[src/rtl/obi_mux_sched_if.sv]
// Bundles the requester and manager-side signals of the OBI request scheduler.
// Latency: none (wires only).
// Backpressure: carried by the req/gnt pairs; the mux never holds a grant without a request.
interface obi_mux_sched_if #(
    parameter int NumReq = 4
);
    localparam int IdxW = $clog2(NumReq);

    logic [NumReq-1:0] req_i;
    logic [NumReq-1:0] gnt_o;
    logic              mgr_req_o;
    logic              mgr_gnt_i;
    logic [IdxW-1:0]   sel_idx_o;
    logic              rsp_done_i;
    logic [IdxW-1:0]   rsp_idx_i;
    logic [5:0]        outstanding_o;
    logic              err_o;

    // Scheduler side
    modport slave (
        input  req_i, mgr_gnt_i, rsp_done_i, rsp_idx_i,
        output gnt_o, mgr_req_o, sel_idx_o, outstanding_o, err_o
    );

    // Requesters plus manager port, seen from outside the scheduler
    modport master (
        output req_i, mgr_gnt_i, rsp_done_i, rsp_idx_i,
        input  gnt_o, mgr_req_o, sel_idx_o, outstanding_o, err_o
    );
endinterface

[src/rtl/obi_mux_sched.sv]
// Round-robin OBI request mux with per-port and aggregate outstanding-transaction credits.
// Latency: zero-cycle grant pass-through; counters, pointer and error flag update on the next edge.
// Backpressure: a selection is held (LOCKED) until mgr_gnt_i; ports out of credit are not eligible.
module obi_mux_sched #(
    parameter int NumReq          = 4,
    parameter int MaxTransPerPort = 4,
    parameter int MaxTransTotal   = 8
) (
    input  logic          clk_i,
    input  logic          rst_i,
    obi_mux_sched_if.slave bus
);
    localparam int IdxW = $clog2(NumReq);

    localparam logic [0:0] ST_IDLE   = 1'b0;
    localparam logic [0:0] ST_LOCKED = 1'b1;

    // Reject unsupported configurations at elaboration time
    if (NumReq < 2 || NumReq > 16) begin : g_bad_numreq
        $fatal(1, "obi_mux_sched: NumReq must be in 2..16");
    end
    if (MaxTransPerPort < 1 || MaxTransPerPort > 15) begin : g_bad_perport
        $fatal(1, "obi_mux_sched: MaxTransPerPort must be in 1..15");
    end
    if (MaxTransTotal < MaxTransPerPort || MaxTransTotal > 63) begin : g_bad_total
        $fatal(1, "obi_mux_sched: MaxTransTotal must be in MaxTransPerPort..63");
    end

    logic [0:0]      state_q;
    logic [IdxW-1:0] rr_ptr_q;
    logic [IdxW-1:0] sel_q;
    logic [3:0]      cnt_q [NumReq];
    logic [5:0]      total_q;
    logic            err_q;

    logic [NumReq-1:0] elig;
    logic              pick_vld;
    logic [IdxW-1:0]   pick_idx;
    logic [IdxW-1:0]   cur_sel;
    logic              mgr_req;
    logic              hs;
    logic              abort;
    logic [NumReq-1:0] inc;
    logic [NumReq-1:0] dec;
    logic              dec_any;
    logic              bad_rsp;
    logic [NumReq-1:0] gnt;

    // Eligibility uses registered credits only, so a freed credit is usable the cycle after retirement
    always_comb begin
        for (int i = 0; i < NumReq; i++) begin
            elig[i] = bus.req_i[i] && (cnt_q[i] < 4'(MaxTransPerPort))
                      && (total_q < 6'(MaxTransTotal));
        end
    end

    // First eligible port at or after rr_ptr, wrapping; descending scan so the nearest one wins
    always_comb begin
        int p;
        pick_vld = 1'b0;
        pick_idx = '0;
        p        = 0;
        for (int k = NumReq - 1; k >= 0; k--) begin
            p = int'(rr_ptr_q) + k;
            if (p >= NumReq) p = p - NumReq;
            if (elig[p[IdxW-1:0]]) begin
                pick_vld = 1'b1;
                pick_idx = p[IdxW-1:0];
            end
        end
    end

    // Manager request, handshake and grant steering; a port that withdrew its request is never granted
    always_comb begin
        if (state_q == ST_LOCKED) begin
            cur_sel = sel_q;
            mgr_req = !rst_i && bus.req_i[sel_q];
            abort   = !rst_i && !bus.req_i[sel_q];
        end else begin
            cur_sel = pick_vld ? pick_idx : sel_q;
            mgr_req = !rst_i && pick_vld;
            abort   = 1'b0;
        end
        hs = mgr_req && bus.mgr_gnt_i;
        for (int i = 0; i < NumReq; i++) begin
            gnt[i] = hs && (cur_sel == IdxW'(i));
        end
    end

    // Per-port credit events; a retirement that matches no busy port is a protocol error
    always_comb begin
        for (int i = 0; i < NumReq; i++) begin
            inc[i] = hs && (cur_sel == IdxW'(i));
            dec[i] = bus.rsp_done_i && (bus.rsp_idx_i == IdxW'(i)) && (cnt_q[i] != 4'd0);
        end
        dec_any = |dec;
        bad_rsp = bus.rsp_done_i && !dec_any;
    end

    // FSM, round-robin pointer and held selection
    always_ff @(posedge clk_i) begin
        if (rst_i) begin
            state_q  <= ST_IDLE;
            rr_ptr_q <= '0;
            sel_q    <= '0;
        end else begin
            sel_q <= cur_sel;
            if (hs) begin
                state_q  <= ST_IDLE;
                rr_ptr_q <= (cur_sel == IdxW'(NumReq - 1)) ? '0 : cur_sel + 1'b1;
            end else if (abort) begin
                state_q <= ST_IDLE;
            end else if (mgr_req) begin
                state_q <= ST_LOCKED;
            end
        end
    end

    // Saturating outstanding counters; same-port grant and retirement cancel out
    always_ff @(posedge clk_i) begin
        if (rst_i) begin
            for (int i = 0; i < NumReq; i++) cnt_q[i] <= 4'd0;
            total_q <= 6'd0;
        end else begin
            for (int i = 0; i < NumReq; i++) begin
                if (inc[i] && !dec[i] && cnt_q[i] != 4'hF) begin
                    cnt_q[i] <= cnt_q[i] + 4'd1;
                end else if (dec[i] && !inc[i]) begin
                    cnt_q[i] <= cnt_q[i] - 4'd1;
                end
            end
            if (hs && !dec_any && total_q != 6'h3F) begin
                total_q <= total_q + 6'd1;
            end else if (dec_any && !hs) begin
                total_q <= total_q - 6'd1;
            end
        end
    end

    // One-cycle error pulse for abandoned requests and unmatched retirements
    always_ff @(posedge clk_i) begin
        if (rst_i) err_q <= 1'b0;
        else       err_q <= abort || bad_rsp;
    end

    assign bus.gnt_o         = gnt;
    assign bus.mgr_req_o     = mgr_req;
    assign bus.sel_idx_o     = cur_sel;
    assign bus.outstanding_o = total_q;
    assign bus.err_o         = err_q;
endmodule

[src/flat_wrapper.sv]
// flat-port wrapper written by rule: the top's interface ports become plain ports
module obi_mux_sched_flat 
#(
    parameter int NumReq          = 4,
    parameter int MaxTransPerPort = 4,
    parameter int MaxTransTotal   = 8
)
  (clk_i, rst_i, bus_req_i, bus_mgr_gnt_i, bus_rsp_done_i, bus_rsp_idx_i, bus_gnt_o, bus_mgr_req_o, bus_sel_idx_o, bus_outstanding_o, bus_err_o);
  obi_mux_sched_if #(.NumReq(NumReq)) bus_i ();
  input  logic clk_i;
  input  logic rst_i;
  input wire logic [$bits(bus_i.req_i)-1:0] bus_req_i;
  input wire logic [$bits(bus_i.mgr_gnt_i)-1:0] bus_mgr_gnt_i;
  input wire logic [$bits(bus_i.rsp_done_i)-1:0] bus_rsp_done_i;
  input wire logic [$bits(bus_i.rsp_idx_i)-1:0] bus_rsp_idx_i;
  output wire logic [$bits(bus_i.gnt_o)-1:0] bus_gnt_o;
  output wire logic [$bits(bus_i.mgr_req_o)-1:0] bus_mgr_req_o;
  output wire logic [$bits(bus_i.sel_idx_o)-1:0] bus_sel_idx_o;
  output wire logic [$bits(bus_i.outstanding_o)-1:0] bus_outstanding_o;
  output wire logic [$bits(bus_i.err_o)-1:0] bus_err_o;
  assign bus_i.req_i = bus_req_i;
  assign bus_i.mgr_gnt_i = bus_mgr_gnt_i;
  assign bus_i.rsp_done_i = bus_rsp_done_i;
  assign bus_i.rsp_idx_i = bus_rsp_idx_i;
  assign bus_gnt_o = bus_i.gnt_o;
  assign bus_mgr_req_o = bus_i.mgr_req_o;
  assign bus_sel_idx_o = bus_i.sel_idx_o;
  assign bus_outstanding_o = bus_i.outstanding_o;
  assign bus_err_o = bus_i.err_o;
  obi_mux_sched #(.NumReq(NumReq), .MaxTransPerPort(MaxTransPerPort), .MaxTransTotal(MaxTransTotal)) u_core (.clk_i(clk_i), .rst_i(rst_i), .bus(bus_i));
endmodule
[config.mk]
export PLATFORM = ihp-sg13g2
export DESIGN_NAME = obi_mux_sched_flat
export DESIGN_NICKNAME = d
export VERILOG_FILES = /design/src/rtl/obi_mux_sched_if.sv /design/src/rtl/obi_mux_sched.sv /design/src/flat_wrapper.sv
export SDC_FILE = /design/constraint.sdc
export NUM_CORES = 1
export LEC_CHECK = 0
export ABC_AREA = 1
export BUFFER_PORTS_ARGS = -buffer_cell sg13g2_buf_2
export CELL_PAD_IN_SITES_DETAIL_PLACEMENT = 0
export CELL_PAD_IN_SITES_GLOBAL_PLACEMENT = 1
export CORE_MARGIN = 20
export CORE_UTILIZATION = 45
export CTS_CLUSTER_DIAMETER = 120
export CTS_CLUSTER_SIZE = 4
export DETAILED_ROUTE_END_ITERATION = 16
export GPL_TIMING_DRIVEN = 0
export PLACE_DENSITY_LB_ADDON = 0.1
export SYNTH_ARGS = -nofsm -noshare
export SYNTH_HDL_FRONTEND = slang
export SYNTH_SLANG_ARGS = --single-unit
[constraint.sdc]
create_clock -name clk_i -period 2 [get_ports clk_i]
set_input_delay 0.4 -clock clk_i [delete_from_list [all_inputs] [get_ports clk_i]]
set_output_delay 0.4 -clock clk_i [all_outputs]
set_load 0.05 [all_outputs]
==> summary.txt <==
Drt
  • Number of DRC markers in iteration 0: 81
  • Antenna violation net count after detailed routing: 0
  • Total via count in the routed design: 2194
  • Wire length per cell after detailed routing: ~18 um
  • Routed wire length: 7630 um
  • 1st-pass router iterations: 4
  • Vias per Instance: around 5.2
  • Post-route DRC: 0

Logic synthesis
  • Predominant post-synthesis flop cell: sg13g2_dfrbpq_1
  • Share of cell area taken by muxes after synthesis: less than 1%
  • Post-synthesis area per instance: ~12 um^2
  • Sequential-to-total area share from yosys stat: between 30% and 40%
  • Library cell with the largest summed area after synthesis: sg13g2_dfrbpq_1
  • Ys Warns: 1
  • Yosys top cell area share: 36.2%
  • Mapped cell area: approximately 3800 um^2
  • Post-Syn Instances: 322
  • Compound-cell area share of the yosys netlist: between 10% and 20%
  • Combinational family with the most area after synthesis: simple AND/OR/NAND/NOR gates
  • Count of cell types in the netlist: 28
  • Synthesis-stage register bit count: 28
  • Share of synthesized cell area in and, or, nand and nor gates: approximately two fifths
  • Fraction of synthesized cell area in xor and xnor cells: 1.91%
  • Dominant cells by area after synthesis: sg13g2_dfrbpq_1 36%, sg13g2_nand2_1 12%, sg13g2_nor2_1 7.8%

Clock network
  • Cell at the root of the clock tree: sg13g2_buf_4
  • Number of hold buffers added after cts: 0
  • Clock net sink count: 28
  • Max Buffers Root-to-Sink: 2
  • TritonCTS Buffers: 5
  • Clock latency reported for the late side of the worst-skew pair: 0.20 ns
  • Clock H-tree levels: 2
  • CTS tree: built
  • Clock transition at the registers of the reported paths: 0.05 ns

Floorplan
  • Die width: 132 um
  • Number of tapcells: 0
  • Total number of placement rows: 23
  • Die area: ~17000 um^2
  • Die Y-Extent: ~130 um
  • Floorplan Core Area: ~8000 um^2
  • Ports: 24
  • Starting Density: 47.8%

Timing
  • Worst slew margin relative to its limit: ~90%
  • Final WS setup: -0.0439 ns
  • Number of failing setup endpoints in the final timing report: 2
  • Peak clock frequency supported by timing: between 400 and 500 MHz
  • Worst clock skew: just under 0.004 ns
  • Pins over their slew limit: 0
  • Number of max-fanout violations in the final report: 0
  • Worst-Margin Slew: ~0.26 ns
  • Final Cycle Share: 102%
  • Minimum period implied by the final worst setup slack: 2.04 ns
  • Unrepaired setup endpoints after global routing: true
  • Final hold violations: 0

Power
  • Clock network fraction of total power: under 10%
  • Relative contribution of combinational cells to total power: between 50% and 60%
  • Internal power component: about 1.9 mW
  • Switching part of the total: about two fifths
  • Sw Pwr: 1.32 mW
  • Peak supply drop: 0.00804 V
  • Part of the power in registers: approximately a third
  • Total power: between 3 and 4 mW
  • Cell leakage power: between 200 and 250 nW
  • Pwr/cell area: between 600 and 700 nW/um^2

GRT
  • Global routing Metal2 resource utilization: ~15%
  • Total routing usage reported by global routing: between 5 and 6%
  • Maximum number of pins on one net before global-route repair: 9
  • Vias in the first global route: between 2000 and 2500
  • Metal4 track utilization from global routing: less than 1%
  • Number of antenna violations at the first check in global routing: 0
  • Global-route wire length before repair: approximately 12000 um
  • Metal3 Usage GRT: 9.66%
  • Most Used Layer, Global Route: Metal2
  • GR Overflow Total: 0

Critical path
  • Critical-path cell list: buf_2, inv_8, nor3_2, nand3_1, nand2_2, buf_1, a22oi_1, o21ai_1, a21oi_2, nor2_2, nor2b_2, buf_8
  • CP Launch Point: bus_req_i[3]
  • Startpoint type of the worst setup path: input port
  • Critical path's slowest cell: sg13g2_nor2b_2
  • Worst Path Class, Setup: in -> out
  • Register-to-Register Path Depth: 19
  • Critical register-to-register path endpoint: u_core.cnt_q[0][2]
  • Max FO, Critical Path: 5
  • Setup slack on the worst flop-to-flop path: approximately 0.10 ns
  • Kind of capture point of the worst setup path: output pin
  • Arrival time reported for the critical path endpoint: 1.64 ns
  • Reg-to-reg critical path startpoint: u_core.bus.outstanding_o[3]
  • Timing endpoint of the critical path: bus_gnt_o[2]
  • Required time of the critical path: roughly 1.6 ns
  • Delay of the slowest cell on the worst path: 0.19 ns

Run status
  • Result of the run: complete, but fails checks
  • Failing checks: setup timing

Finish
  • Area growth from synthesis to layout: 29.5%
  • Antenna Cells: 0
  • # nets final: between 400 and 500
  • Share of cells above drive strength 1: about a quarter
  • Post-layout utilization of the core: about three fifths

Min path
  • Worst hold path type: reg -> reg
  • Worst Hold Path Cells: 2
  • Hold_sp: u_core.cnt_q[0][13]

Placed design
  • DP HPWL: 5640 um
  • Port buffer count: 23
  • Final RePlAce weighted congestion: 0.493

Run
  • Number of max-cap violations: 0
-- sequential cells by signal, indices dropped and copies added (netlist names) --
name and cells:
u_core.bus.outstanding_o 6, u_core.rr_ptr_q 2, u_core.sel_q 2, u_core.state_q 1, u_core.cnt_q 16, u_core.bus.err_o 1
-- cell usage after synthesis (2+ instances only) --
| master | count |
|---|---|
| sg13g2_xnor2_1 | 5 |
| sg13g2_nor3_1 | 9 |
| sg13g2_nand2_1 | 61 |
| sg13g2_nor2_1 | 41 |
| sg13g2_nand2_2 | 6 |
| sg13g2_o21ai_1 | 24 |
| sg13g2_nand3_1 | 27 |
| sg13g2_nor2b_1 | 5 |
| sg13g2_nor2b_2 | 7 |
| sg13g2_nand2b_1 | 3 |
| sg13g2_a22oi_1 | 3 |
| sg13g2_nor3_2 | 2 |
| sg13g2_and2_1 | 3 |
| sg13g2_nor2_2 | 2 |
| sg13g2_a21o_1 | 2 |
| sg13g2_buf_1 | 2 |
| sg13g2_a21oi_1 | 29 |
| sg13g2_nand4_1 | 3 |
| sg13g2_a21oi_2 | 2 |
| sg13g2_inv_1 | 51 |
| sg13g2_dfrbpq_1 | 28 |
-- through the flow --
stage / TNS, ns / instance area [um^2] / setup WS [ns] / std cells / hold slack (ns)
2_1_floorplan: -0.256 / 4070 / -0.0739 / 349 / 0.272
3_3_place_gp: -2.27 / 4270 / -0.227 / 372 / 0.288
3_5_place_dp: -2.75 / 4300 / -0.233 / 375 / 0.292
4_1_cts: -0.0699 / 4630 / -0.0477 / 397 / 0.308
5_1_grt: -1.25 / 4910 / -0.170 / 419 / 0.315
6_report: -0.0576 / 4910 / -0.0439 / 419 / 0.302
-- routing by layer --
layer / wire [um] / vias up
Metal5: 0 / -
Metal1: - / 1221
Metal2: 4050 / 921
Metal4: 299 / 0
Metal3: 3290 / 52
-- area by class of cell --
| type | instances | area (um^2) |
|---|---|---|
| buffer | 3 | 23.6 |
| clock buffer | 8 | 94.3 |
| fill | 463 | 3020 |
| inverter | 52 | 325 |
| multi-input combinational | 238 | 2210 |
| sequential | 28 | 1380 |
| tie | 28 | 203 |
| timing repair buffer | 62 | 680 |
-- cell families after synthesis --
family	count (synthesis)
XOR/XNOR	5
multiplexers	1
AO/OA/AOI/OAI	60
other	1
flip-flops	28
AND/OR/NAND/NOR	172
buffers and inverters	55
-- power groups by stage --
stage | registers [mW] | logic [mW] | clock network (mW)
after floorplan | 1.15 | 1.04 | 0
after global placement | 1.07 | 1.43 | 0
after detailed placement | 1.07 | 1.45 | 0
after CTS | 1.04 | 1.63 | 0.247
after global routing | 1.06 | 2.08 | 0.264
final | 1.04 | 1.91 | 0.237
-- layout by cell type, fill, tap and decap left out, types with 4 or more instances in the layout --
cell / n
sg13g2_o21ai_1: 24
sg13g2_tiehi: 28
sg13g2_buf_2: 26
sg13g2_dfrbpq_2: 4
sg13g2_nor3_2: 6
sg13g2_nor2_2: 8
sg13g2_a21oi_2: 4
sg13g2_nor3_1: 5
sg13g2_inv_2: 7
sg13g2_a21oi_1: 27
sg13g2_buf_1: 32
sg13g2_nor2_1: 35
sg13g2_nand3_1: 27
sg13g2_buf_8: 9
sg13g2_nand2_2: 15
sg13g2_nor2b_2: 9
sg13g2_buf_4: 5
sg13g2_nand2_1: 52
sg13g2_dfrbpq_1: 24
sg13g2_xnor2_1: 5
sg13g2_inv_1: 41
-- worst max-delay path, delay by kind of cell --
| family | cells | cell delay, ns |
|---|---|---|
| buf+inv | 4 | 0.31 |
| compound gates | 3 | 0.36 |
| simple gates | 5 | 0.57 |
-- how the worst min path moves through the flow --
stage	slack [ns]	endpoint
6_report	0.30	u_core.cnt_q[0][13]
2_1_floorplan	0.27	u_core.cnt_q[0][10]
3_5_place_dp	0.29	u_core.cnt_q[0][13]
3_3_place_gp	0.29	u_core.cnt_q[0][13]
4_1_cts	0.31	u_core.cnt_q[0][13]
5_1_grt	0.31	u_core.state_q
-- repair_timing --
action,in CTS,in global routing
pin swaps,9,15
endpoints found under the setup margin,10,27
setup buffers,14,25
resized for setup,19,27
Note: power is estimated with default switching activity, not from simulation.
